===== config.mk =====
export PLATFORM = ihp-sg13g2
export DESIGN_NAME = sar_search_ctrl
export DESIGN_NICKNAME = d
export VERILOG_FILES = /design/src/rtl/sar_search_ctrl.sv
export SDC_FILE = /design/constraint.sdc
export NUM_CORES = 1
export LEC_CHECK = 0
export BUFFER_PORTS_ARGS = -buffer_cell sg13g2_buf_2
export CORE_AREA = 20 20 83 86
export CTS_BUF_LIST = sg13g2_buf_16
export DETAILED_ROUTE_END_ITERATION = 8
export DIE_AREA = 0 0 103 106
export GPL_TIMING_DRIVEN = 0
export PLACE_DENSITY = 0.51
export SLEW_MARGIN = 20
export SYNTH_ARGS = -nofsm -noshare
export SYNTH_HDL_FRONTEND = slang
export SYNTH_SLANG_ARGS = --single-unit
export TNS_END_PERCENT = 5

===== constraint.sdc =====
create_clock -name clk -period 1.02 [get_ports clk]
set_input_delay 0.204 -clock clk [delete_from_list [all_inputs] [get_ports clk]]
set_output_delay 0.204 -clock clk [all_outputs]
set_load 0.02 [all_outputs]

===== src/rtl/sar_search_ctrl.sv =====
// Successive-approximation search controller: drives a comparator probe MSB-first
// and resolves the unknown operand. Optional macro SAR_CMP_CHECK_EN aborts on non-one-hot flags.
module sar_search_ctrl #(
    parameter  int WIDTH   = 3,
    localparam int STEPS_W = $clog2(WIDTH + 1)
) (
    input  logic               clk,
    input  logic               rst,
    input  logic               start,
    input  logic               cmp_eq,
    input  logic               cmp_gt,
    input  logic               cmp_lt,
    output logic [WIDTH-1:0]   probe,
    output logic               busy,
    output logic               done,
    output logic               found,
    output logic [WIDTH-1:0]   result,
    output logic [STEPS_W-1:0] steps,
    output logic               err
);

    typedef enum logic {IDLE, SEARCH} state_t;

    localparam logic [WIDTH-1:0] MSB = WIDTH'(1) << (WIDTH - 1);

    state_t             state, state_n;
    logic [WIDTH-1:0]   bit_sel, bit_sel_n;   // one-hot marker of the bit under test
    logic [WIDTH-1:0]   probe_n, result_n, probe_adj;
    logic [STEPS_W-1:0] steps_n;
    logic               done_n, found_n, err_n;
    logic               flag_fault;

`ifdef SAR_CMP_CHECK_EN
    assign flag_fault = !$onehot({cmp_eq, cmp_gt, cmp_lt});
`else
    assign flag_fault = 1'b0;
`endif

    assign busy = (state == SEARCH);

    // gt keeps the tested bit; lt, and all-zero flags, clear it.
    always_comb begin
        probe_adj = probe & ~bit_sel;
        casez ({cmp_gt, cmp_lt})
            2'b1?:   probe_adj = probe | bit_sel;
            2'b01:   probe_adj = probe & ~bit_sel;
            default: probe_adj = probe & ~bit_sel;
        endcase
    end

    // NOTE: every signal gets a default first so no path leaves one unassigned (no latches).
    always_comb begin
        state_n   = state;
        probe_n   = probe;
        bit_sel_n = bit_sel;
        result_n  = result;
        steps_n   = steps;
        done_n    = 1'b0;
        found_n   = found;
        err_n     = err;

        case (state)
            IDLE: begin
                if (start) begin
                    state_n   = SEARCH;
                    probe_n   = MSB;
                    bit_sel_n = MSB;
                    steps_n   = '0;
                    found_n   = 1'b0;
                    err_n     = 1'b0;
                end
            end
            SEARCH: begin
                steps_n = steps + STEPS_W'(1);
                if (flag_fault) begin
                    err_n    = 1'b1;
                    done_n   = 1'b1;
                    found_n  = 1'b0;
                    result_n = '0;
                    probe_n  = '0;
                    state_n  = IDLE;
                end else if (cmp_eq) begin
                    result_n = probe;
                    found_n  = 1'b1;
                    done_n   = 1'b1;
                    probe_n  = '0;
                    state_n  = IDLE;
                end else if (bit_sel[0]) begin
                    result_n = probe_adj;
                    found_n  = 1'b0;
                    done_n   = 1'b1;
                    probe_n  = '0;
                    state_n  = IDLE;
                end else begin
                    probe_n   = probe_adj | (bit_sel >> 1);
                    bit_sel_n = bit_sel >> 1;
                end
            end
            default: state_n = IDLE;
        endcase
    end

    // NOTE: sequential state uses non-blocking assignments so all registers update together.
    always_ff @(posedge clk) begin
        if (rst) begin
            state   <= IDLE;
            probe   <= '0;
            bit_sel <= '0;
            result  <= '0;
            steps   <= '0;
            done    <= 1'b0;
            found   <= 1'b0;
            err     <= 1'b0;
        end else begin
            state   <= state_n;
            probe   <= probe_n;
            bit_sel <= bit_sel_n;
            result  <= result_n;
            steps   <= steps_n;
            done    <= done_n;
            found   <= found_n;
            err     <= err_n;
        end
    end

endmodule


# ---- Word-level counts from Yosys, hierarchy flattened
# Cells that the tools add are included.
dict set report totals {
  reg_bits 15
  in_bits 6
  out_inout_bits 12
  wordCells 49
}
dict set report classes {
  add_sub_neg 1
  eq_ne 4
  mux 23
  bitwise 5
  reduce_logical 7
}
# operator count
set op_table {}
lappend op_table {{$mux W3} 8}
lappend op_table {{$pmux W3 S2} 2}
lappend op_table {{$mux W1} 9}
lappend op_table {{$reduce_and A2 Y1} 4}
lappend op_table {{$ne A2 B2 Y1 const B} 3}
lappend op_table {{$pmux W1 S2} 2}
lappend op_table {{$pmux W2 S2} 1}
lappend op_table {{$and A3 B3 Y3} 1}
lappend op_table {{$ne A3 B2 Y1 const B} 1}
lappend op_table {{$not A3 Y3} 1}
lappend op_table {{$or A3 B2 Y3} 1}
lappend op_table {{$or A3 B3 Y3} 1}
lappend op_table {{$reduce_and A3 Y1} 1}
lappend op_table {{$add A2 B1 Y2 const B} 1}
lappend op_table {{$mux W2} 1}
lappend op_table {{$reduce_bool A2 Y1} 1}
lappend op_table {{$reduce_or A2 Y1} 1}
lappend op_table {{$not A1 Y1} 1}

# ---- Longest topological paths before layout
# Gate-level depths: netlist of run 1.
dict set report logic_depth {
  word_depth 7
  mapped_depth 4
  mapped_depth_nobuf 3
}

# ---- Worst setup path before layout of run 1
# Ideal clock, no wire load.
dict set report synth_path {
  path_type {flip-flop to flip-flop}
  startpoint {register state, in the netlist busy}
  endpoint {register bit_sel[1]}
  setup_ns 0.122
  arrival_ns 0.705
  required_time_ns 0.898
  setup_slack_ns 0.194
  path_stages_with_launch 5
  path_cell_list {dfrbpq_1 > buf_8 > nand2b_2 > o21ai_1 > mux2_1}
}
dict set report synth_between {
  elab_chain_len 3
  elab_cells_between_ends 6
}
# item line_no
set synth_rtl {}
lappend synth_rtl {{from (decl)} 26} ;# state_t state, state_n;
lappend synth_rtl {{from (signal assigned)} 115} ;# state <= state_n;
lappend synth_rtl {{$not A1 Y1 (no source line)} --}
lappend synth_rtl {{$ne A2 B2 Y1 (no source line)} --}
lappend synth_rtl {{$reduce_and A3 Y1 (no source line)} --}
lappend synth_rtl {{to (signal assigned)} 117} ;# bit_sel <= bit_sel_n;
lappend synth_rtl {{to (decl)} 27} ;# logic [WIDTH-1:0] bit_sel, bit_sel_n;
# Parallel ways exist; a longest one is shown, timed or not.
# A chain may end at the register's enable or synchronous reset.

# ---- Worst setup path after layout of run 1
# Ends and elaborated chain as after synthesis.

==> key figures, run 1 <==
Outcome
  – Status: finished clean

Critical path
  – Largest delay share family, worst path: flip-flops
  – CP arrival: 0.94 ns
  – Critical Path Fanout Max: 8
  – Critical path data required time: 1.02 ns
  – Crit end category: flip-flop
  – R2r worst-path depth: 5
  – Crit-path slowest cell: dfrbpq_1
  – Worst path depth: 5
  – CP bufs+invs: 2
  – Max stage delay on crit path: 0.21 ns
  – Crit-path cells: buf_8, buf_2, nand2b_2, o21ai_1, mux2_1
  – Startpoint types: flip-flop
  – Critical path class: flip-flop to flip-flop

CTS
  – Root Driver: buf_16
  – Post_cts resized: 0
  – Number of buffers created by CTS: 3
  – Clock sinks: 14
  – Postcts setup bufs: 0
  – TritonCTS clock tree: done
  – Worst skew pair latency: 0.12 ns
  – Worst-path clk slew: 0.02 ns
  – # H-tree levels: 1
  – Cts-stage hold buffer count: 0
  – Clk buf depth: 2

Route
  – Wirelength per Cell: 20.2 um
  – Drt drc: 0
  – Antenna viol nets, final: 0
  – Final wirelength: 2.24 mm
  – DRT Pass-1 Iters: 4
  – Metal2 WL: 1.16 mm
  – Vias per inst: 5.32
  – Via count: 591
  – Metal3 WL: 1.07 mm
  – Initial DRC count: 17
  – Metal4 wire length: 17 um

STA
  – TNS Setup: 0 ns
  – Minimum clock period: 0.936 ns
  – Slew @ Worst Pin: 0.276 ns
  – Max transition margin: 89.0%
  – Max-fanout violation count: 0
  – FMAX: 1.07 GHz
  – Final setup violation count: 0
  – Post-route clock skew: 0.000914 ns
  – Fin. Hold Viols: 0
  – RSZ-0062 raised after global routing: no
  – Part of the cycle the worst path needs: 91.8%
  – Pins Over Slew Limit: 0
  – Final WS setup: 0.0838 ns

Global route
  – Initial antenna violation count: 0
  – Largest net degree at the start of global routing: 9
  – Global-route wire length before repair: 3.64 mm
  – Via count of the first global-routing pass: 625
  – Total grt overflow: 0
  – Global Route Usage Sum: 3.10%

Placement
  – GPL Wtd Cong: 0.473
  – Placed cell area: 1560 um^2
  – DP HPWL: 1.75 mm
  – IO Port Bufs: 14
  – Setup WS pre-CTS: 0.0178 ns

Power
  – PD cells: 871 nW/um^2
  – Max IR drop VDD: 4310 uV
  – Leak: 137 nW

Yosys
  – Cell area after synthesis: 1310 um^2
  – Yosys reg bits: 14
  – Warnings from Yosys: 1
  – Avg Cell Area, Syn: 17.0 um^2
  – Sequential share of the synthesized area: 52.5%
  – Syn Inst Count: 77
  – Synth cell types: 22

Floorplanning
  – Full die area: 10900 um^2
  – N_taps: 0
  – Die Width: 103 um
  – Row cnt: 16
  – IO Count: 18
  – Core Footprint: 3770 um^2
  – Die Height: 106 um
  – Starting Density: 34.6%

Layout
  – Nets: 119
  – Finished Cell Area: 1690 um^2
  – N_diodes: 0
  – Area Growth Syn to Fin: 29.7%
  – Share of layout cells above drive strength 1: 21.6%
  – Util after Layout: 44.9%

Flow run
  – Maximum Capacitance Violations: 0

Hold path
  – Worst hold path depth: 2
  – Hold WC Path Type: flip-flop to flip-flop
## synth_stat cells
library cell	count	area share (%)
buf_2	3	2.1
o21ai_1	11	7.6
inv_1	4	1.7
buf_1	1	0.56
tielo	1	0.56
nand2b_1	4	2.8
dfrbpq_1	14	53
nor2b_2	1	0.97
nand2_1	1	0.56
a221oi_1	1	1.1
a21oi_1	6	4.2
nand3_1	2	1.4
or3_1	3	2.9
nor2_1	7	3.9
tiehi	1	0.56
nand3b_1	4	3.9
mux2_1	3	4.2
a22oi_1	1	0.83
nand2b_2	1	1.1
buf_8	1	1.8
nor2b_1	6	4.2
nor3_1	1	0.69
## tightest hold or removal path, stage by stage (launching register included)
cell and delay (ns):
dfrbpq_1 0.17, nand3b_1 0.05, o21ai_1 0.04
## metrics by stage
step	hold slack (ns)	cells	power, W
global placement	0.286	104	0.000895
floorplan	0.312	90	0.000862
finish	0.291	111	0.00148
global route	0.317	111	0.00152
detailed placement	0.287	108	0.000898
CTS	0.288	111	0.00149
## logic make-up (layout without fill, tap and decap cells)
family | after synthesis | count (layout) | synth area share (%)
and+or+nand+nor | 30 | 30 | 22.4
AOI/OAI and AO/OA | 19 | 19 | 13.7
DFF | 14 | 14 | 52.5
buffers and inverters | 9 | 30 | 6.11
muxes | 3 | 3 | 4.17
other | 2 | 15 | 1.11
## worst paths after layout
kind | start | endpoint | slack [ns]
hold reg to reg | result[1]$_SDFFE_PP0P_ | result[1]$_SDFFE_PP0P_ | 0.29
hold / removal | result[1]$_SDFFE_PP0P_ | result[1]$_SDFFE_PP0P_ | 0.29
setup / recovery | busy$_SDFF_PP0_ | bit_sel[1]$_SDFFE_PP0P_ | 0.08
setup reg to reg | busy$_SDFF_PP0_ | bit_sel[1]$_SDFFE_PP0P_ | 0.08
## routing by layer
metal   share of wire (%)  up-vias  GRT usage (%)
Metal3                 48        4           5.23
Metal2                 52      261           7.49
Metal1                  -      326              -
Metal5                  0        -              0
Metal4               0.76        0              0
## area by class of cell
cell class	instances	area (um^2)
multi-input combinational	52	526
buffer	5	58.1
fill	236	2080
timing repair buffer	18	158
clock buffer	3	136
sequential	14	686
inverter	4	21.8
tie	15	109
## sequential cells by signal, indices dropped and copies added (netlist names)
| name | cells |
|---|---|
| result | 3 |
| bit_sel | 3 |
| probe | 3 |
| found | 1 |
| steps | 2 |
| busy | 1 |
| done | 1 |
## report_power, final
group | internal [W] | switching [W]
sequential | 0.000770 | 0.0000106
combinational | 0.0000500 | 0.0000623
clock | 0.000428 | 0.000154
## layout by cell type, fill, tap and decap left out, types with 4 or more instances in the layout
cell type / synthesis / final
tiehi: 1 / 14
nor2_1: 7 / 7
nand3b_1: 4 / 4
a21oi_1: 6 / 6
inv_1: 4 / 4
dfrbpq_1: 14 / 14
buf_1: 1 / 4
nor2b_1: 6 / 6
o21ai_1: 11 / 11
buf_2: 3 / 18
nand2b_1: 4 / 4
(Power assumes the default switching activity.)
==> run 2: changes to the inputs <==
--- a/config.mk
+++ b/config.mk
@@ -5,13 +5,14 @@
 export SDC_FILE = /design/constraint.sdc
 export NUM_CORES = 1
 export LEC_CHECK = 0
+export ABC_AREA = 1
 export BUFFER_PORTS_ARGS = -buffer_cell sg13g2_buf_2
 export CORE_AREA = 20 20 83 86
 export CTS_BUF_LIST = sg13g2_buf_16
 export DETAILED_ROUTE_END_ITERATION = 8
 export DIE_AREA = 0 0 103 106
 export GPL_TIMING_DRIVEN = 0
-export PLACE_DENSITY = 0.51
+export PLACE_DENSITY = 0.5
 export SLEW_MARGIN = 20
 export SYNTH_ARGS = -nofsm -noshare
 export SYNTH_HDL_FRONTEND = slang
==> key figures, run 2 <==
Floorplanning
  – Die Width: 103 um
  – Row cnt: 16
  – N_taps: 0
  – Core Footprint: 3770 um^2
  – Full die area: 10900 um^2
  – Starting Density: 33.6%
  – IO Count: 18
  – Die Height: 106 um

Power
  – Sw Ratio: 15.7%
  – Pint: 0.00124 W
  – Sw power: 0.000231 W
  – Comb pwr share: 7.2%
  – Max IR drop VDD: 3730 uV
  – Clock Power Share: 39.4%
  – Leak: 140 nW
  – PD cells: 899 nW/um^2
  – Total power: 0.00147 W
  – Sequential power share: 53.4%

Route
  – Antenna viol nets, final: 0
  – Drt drc: 0
  – DRT Pass-1 Iters: 2
  – Via count: 574
  – Final wirelength: 2.20 mm
  – Initial DRC count: 21
  – Vias per inst: 4.82
  – Wirelength per Cell: 18.4 um

Global route
  – Largest net degree at the start of global routing: 9
  – Global-route wire length before repair: 3.52 mm
  – Total grt overflow: 0
  – Global Route Usage Sum: 3.07%
  – Initial antenna violation count: 0
  – Via count of the first global-routing pass: 629

STA
  – Final setup violation count: 0
  – Pins Over Slew Limit: 0
  – Max-fanout violation count: 0
  – Part of the cycle the worst path needs: 88.4%
  – Post-route clock skew: 0.000457 ns
  – TNS Setup: 0 ns
  – Minimum clock period: 0.902 ns
  – Max transition margin: 92.6%
  – Fin. Hold Viols: 0
  – RSZ-0062 raised after global routing: no
  – Slew @ Worst Pin: 0.185 ns
  – FMAX: 1.11 GHz
  – Final WS setup: 0.118 ns

Yosys
  – Post-synth top flop: dfrbpq_1
  – Avg Cell Area, Syn: 14.6 um^2
  – Yosys top cell area share: 54.2%
  – Warnings from Yosys: 1
  – Area leader, netlist: dfrbpq_1
  – Cell area after synthesis: 1270 um^2
  – Largest cells by area after synthesis: dfrbpq_1 54%, nor2_1 8.0%, o21ai_1 7.2%
  – Synth cell types: 18
  – Sequential share of the synthesized area: 54.2%
  – Syn Inst Count: 87
  – Top post-synthesis cells by count: 14 x dfrbpq_1, 14 x inv_1, 14 x nor2_1
  – Yosys reg bits: 14

Placement
  – Setup WS pre-CTS: 0.125 ns
  – IO Port Bufs: 14
  – DP HPWL: 1.77 mm
  – GPL Wtd Cong: 0.473

CTS
  – Worst skew pair latency: 0.12 ns
  – Cts-stage hold buffer count: 0
  – # H-tree levels: 1
  – Worst-path clk slew: 0.02 ns
  – Clk buf depth: 2
  – Root Driver: buf_16
  – TritonCTS clock tree: done
  – Number of buffers created by CTS: 3
  – Postcts setup bufs: 0
  – Clock sinks: 14
  – Post_cts resized: 0

Layout
  – Largest registers: bit_sel (3), probe (3), result (3)
  – Most frequent cells in the layout: 14 x inv_1, 14 x nor2_1, 14 x dfrbpq_1, 14 x tiehi, 14 x buf_2
  – Nets: 127
  – N_diodes: 0
  – Area Growth Syn to Fin: 29.4%
  – Share of layout cells above drive strength 1: 18.5%

Critical path
  – Reg2reg setup slack: 0.12 ns
  – Crit end category: flip-flop
  – Origin of the worst setup path: busy$_SDFF_PP0_
  – R2r worst-path depth: 6
  – Startpoint types: flip-flop
  – Critical path data required time: 1.02 ns
  – Setup crit end: found$_SDFFE_PP0P_
  – Critical path class: flip-flop to flip-flop
  – CP arrival: 0.90 ns
  – R2R Path Start: busy$_SDFF_PP0_
  – Reg2Reg Capture Point: found$_SDFFE_PP0P_
  – Critical Path Fanout Max: 8

Outcome
  – Status: finished clean

Hold path
  – Hold WC Path Type: input pin to flip-flop

Flow run
  – Maximum Capacitance Violations: 0
==> run 2: cell count changes after synthesis, moves of 2 or more <==
cell and delta:
nand3b_1 -3, nor2b_1 -5, nand2b_1 -4, nand2_1 +9, nor2_1 +7, or3_1 -3
mux2_1 -3, buf_2 -3, nor3_1 +3, nor2_2 +2, inv_1 +10
==> run 2: critical path: stages (launching register included) <==
cell      delay, ns
dfrbpq_1       0.19
buf_1          0.19
inv_4          0.06
nor2_2         0.15
inv_1          0.09
nand3_1        0.05
o21ai_1        0.05
==> run 2: power groups by stage <==
stage	clock network, W	logic, W	registers [W]
floorplan	0	0.0000547	0.000804
detailed placement	0	0.000107	0.000792
global route	0.000611	0.000121	0.000788
global placement	0	0.000101	0.000796
CTS	0.000594	0.000107	0.000786
finish	0.000581	0.000106	0.000786
==> run 2: cells by family (layout without fill, tap and decap cells) <==
| logic type | count (synthesis) | count (layout) | share of synthesized area, % |
|---|---|---|---|
| flops | 14 | 14 | 54.2 |
| buf+inv | 17 | 36 | 8.60 |
| simple gates | 37 | 37 | 23.9 |
| other cells | 2 | 15 | 1.15 |
| compound gates | 17 | 17 | 12.2 |
==> run 2: worst min-delay path by stage <==
stage,start,to,slack [ns],cells past startpoint
after floorplan,bit_sel[0]$_SDFFE_PP0P_,bit_sel[0]$_SDFFE_PP0P_,0.31,2
after global placement,steps[1]$_SDFFE_PP0P_,steps[1]$_SDFFE_PP0P_,0.29,2
after detailed placement,found$_SDFFE_PP0P_,found$_SDFFE_PP0P_,0.30,2
after CTS,rst,busy$_SDFF_PP0_,0.22,2
after global routing,rst,busy$_SDFF_PP0_,0.23,2
final,rst,busy$_SDFF_PP0_,0.23,2
==> run 2: metrics by stage <==
step	hold WS [ns]	cell area, um^2	std cells	utilization (%)
after floorplan	0.310	1360	100	-
after global placement	0.292	1490	114	39.4
after detailed placement	0.297	1500	116	39.8
after CTS	0.221	1640	119	43.4
after global routing	0.225	1640	119	43.4
final	0.225	1640	119	43.4
==> run 2: routing by layer <==
| metal | global-route usage (%) | vias to the layer above | share of wire, % | routed length [um] |
|---|---|---|---|---|
| Metal4 | 0 | 0 | 1.0 | 22 |
| Metal1 | - | 333 | - | - |
| Metal5 | 0 | - | 0 | 0 |
| Metal3 | 4.84 | 6 | 45 | 978 |
| Metal2 | 7.91 | 235 | 54 | 1190 |
==> run 2: final cells by class <==
cell class	count	area (um^2)
fill	241	2140
tie	15	109
sequential	14	686
timing repair buffer	16	142
clock buffer	3	136
buffer	2	21.8
inverter	15	87.1
multi-input combinational	54	457
==> run 3: changes to the inputs <==
--- a/config.mk
+++ b/config.mk
@@ -12,7 +12,7 @@
 export DETAILED_ROUTE_END_ITERATION = 8
 export DIE_AREA = 0 0 103 106
 export GPL_TIMING_DRIVEN = 0
-export PLACE_DENSITY = 0.5
+export PLACE_DENSITY = 0.52
 export SLEW_MARGIN = 20
 export SYNTH_ARGS = -nofsm -noshare
 export SYNTH_HDL_FRONTEND = slang
==> constraint.sdc (replaced) <==
create_clock -name clk -period 0.8 [get_ports clk]
set_input_delay 0.16 -clock clk [delete_from_list [all_inputs] [get_ports clk]]
set_output_delay 0.16 -clock clk [all_outputs]
set_load 0.02 [all_outputs]
==> key figures, run 3 (synthesized netlist as in run 2, its figures left out) <==
Outcome
  – Status: finished clean

CTS
  – # H-tree levels: 1
  – Cts-stage hold buffer count: 0
  – Clock sinks: 14
  – Worst skew pair latency: 0.12 ns
  – Worst-path clk slew: 0.02 ns
  – Number of buffers created by CTS: 3
  – Root Driver: buf_16
  – TritonCTS clock tree: done
  – Clk buf depth: 2

STA
  – Minimum clock period: 0.769 ns
  – Max transition margin: 92.6%
  – Max-fanout violation count: 0
  – Slew @ Worst Pin: 0.186 ns
  – Final setup violation count: 0
  – FMAX: 1.30 GHz
  – Final WS setup: 0.0308 ns
  – RSZ-0062 raised after global routing: yes
  – WHS: 0.171 ns
  – Fin. Hold Viols: 0
  – Pins Over Slew Limit: 0
  – Post-route clock skew: 0.000532 ns
  – Part of the cycle the worst path needs: 96.2%

Global route
  – Largest net degree at the start of global routing: 9
  – Via count of the first global-routing pass: 645
  – Global-route wire length before repair: 3.77 mm
  – Global Route Usage Sum: 3.18%
  – Total grt overflow: 0
  – Initial antenna violation count: 0

Layout
  – N_diodes: 0
  – Area Growth Syn to Fin: 34.7%
  – Largest registers: bit_sel (3), probe (3), result (3)
  – Most frequent cells in the layout: 14 x tiehi, 14 x buf_2, 13 x inv_1, 13 x nor2_1, 13 x dfrbpq_1
  – Finished Cell Area: 1710 um^2
  – Nets: 132
  – Share of layout cells above drive strength 1: 21.0%

Floorplanning
  – IO Count: 18
  – Starting Density: 33.6%
  – Row cnt: 16
  – N_taps: 0
  – Die Height: 106 um
  – Full die area: 10900 um^2
  – Core Footprint: 3770 um^2
  – Die Width: 103 um

Route
  – Vias per inst: 4.93
  – Via count: 611
  – DRT Pass-1 Iters: 4
  – Metal2 WL: 1.31 mm
  – Final wirelength: 2.31 mm
  – Drt drc: 0
  – Metal3 WL: 991 um
  – Wirelength per Cell: 18.7 um
  – Antenna viol nets, final: 0
  – Metal4 wire length: 9 um
  – Initial DRC count: 28
  – Max layer used: Metal4

Critical path
  – Crit-path slowest cell: dfrbpq_2
  – Crit-path cells: buf_8, inv_8, nor2_2, o21ai_1, nor2_1, nor2_1
  – Critical Path Fanout Max: 8
  – R2r worst-path depth: 6
  – Origin of the worst setup path: busy$_SDFF_PP0_
  – Critical path data required time: 0.80 ns
  – Startpoint types: flip-flop
  – Reg2Reg Capture Point: result[2]$_SDFFE_PP0P_
  – Critical path class: flip-flop to flip-flop
  – R2R Path Start: busy$_SDFF_PP0_
  – Most used cell, CP: nor2_1
  – Reg2reg setup slack: 0.03 ns
  – Crit end category: flip-flop
  – Max stage delay on crit path: 0.19 ns
  – Setup crit end: result[2]$_SDFFE_PP0P_
  – CP arrival: 0.77 ns

Power
  – Clock Power Share: 39.2%
  – Pint: 0.00160 W
  – PD cells: 1120 nW/um^2
  – Sequential power share: 52.7%
  – Total power: 0.00190 W
  – Sw Ratio: 16.1%
  – Comb pwr share: 8.0%
  – Max IR drop VDD: 25000 uV
  – Leak: 135 nW
  – Sw power: 0.000307 W

Hold path
  – Hold WC Path Type: input pin to flip-flop

Placement
  – IO Port Bufs: 14
  – Placed cell area: 1500 um^2
  – DP HPWL: 1.75 mm
  – GPL Wtd Cong: 0.470
  – Setup WS pre-CTS: -0.111 ns

Flow run
  – Maximum Capacitance Violations: 0
-- run 3: critical path: cells and delay by family, from the launching register on --
family	cells	cell delay (ns)
AND/OR/NAND/NOR	3	0.27
flip-flops	1	0.19
buffers and inverters	2	0.11
AO/OA/AOI/OAI	1	0.09
-- run 3: worst min-delay path by stage --
stage	start	end	slack, ns	depth (start not counted)
5_1_grt	rst	bit_sel[1]$_SDFFE_PP0P_	0.17	2
2_1_floorplan	cmp_eq	found$_SDFFE_PP0P_	0.28	2
6_report	rst	bit_sel[1]$_SDFFE_PP0P_	0.17	2
3_5_place_dp	found$_SDFFE_PP0P_	found$_SDFFE_PP0P_	0.29	2
3_3_place_gp	found$_SDFFE_PP0P_	found$_SDFFE_PP0P_	0.29	2
4_1_cts	rst	bit_sel[1]$_SDFFE_PP0P_	0.17	2
-- run 3: power groups by stage --
stage | clock (W) | sequential (W) | combinational [W]
6_report | 0.000746 | 0.00100 | 0.000153
5_1_grt | 0.000791 | 0.00101 | 0.000172
4_1_cts | 0.000766 | 0.00100 | 0.000144
3_5_place_dp | 0 | 0.00101 | 0.000136
3_3_place_gp | 0 | 0.00101 | 0.000128
2_1_floorplan | 0 | 0.00103 | 0.0000698
-- run 3: layout make-up --
cell class / instances / area [um^2]
fill: 246 / 2070
sequential: 14 / 688
multi-input combinational: 54 / 461
timing repair buffer: 21 / 194
clock buffer: 3 / 136
tie: 15 / 109
inverter: 15 / 96.2
buffer: 2 / 21.8
-- run 3: layer usage --
| layer | up-vias | GRT usage (%) |
|---|---|---|
| Metal5 | - | 0 |
| Metal4 | 0 | 0 |
| Metal3 | 4 | 5.04 |
| Metal2 | 262 | 8.14 |
| Metal1 | 345 | - |
-- run 3: per-stage QoR --
step / setup TNS, ns / std cells / util (%)
floorplan: 0 / 100 / -
global placement: -0.209 / 114 / 39.4
detailed placement: -0.712 / 116 / 39.8
CTS: 0 / 119 / 43.9
global route: -0.0945 / 124 / 45.2
finish: 0 / 124 / 45.2
-- run 3: timing repair --
action	4_1_cts	5_1_grt
resized for setup	4	3
endpoints found under the setup margin	12	8
setup buffers	0	5
pin swaps	1	2
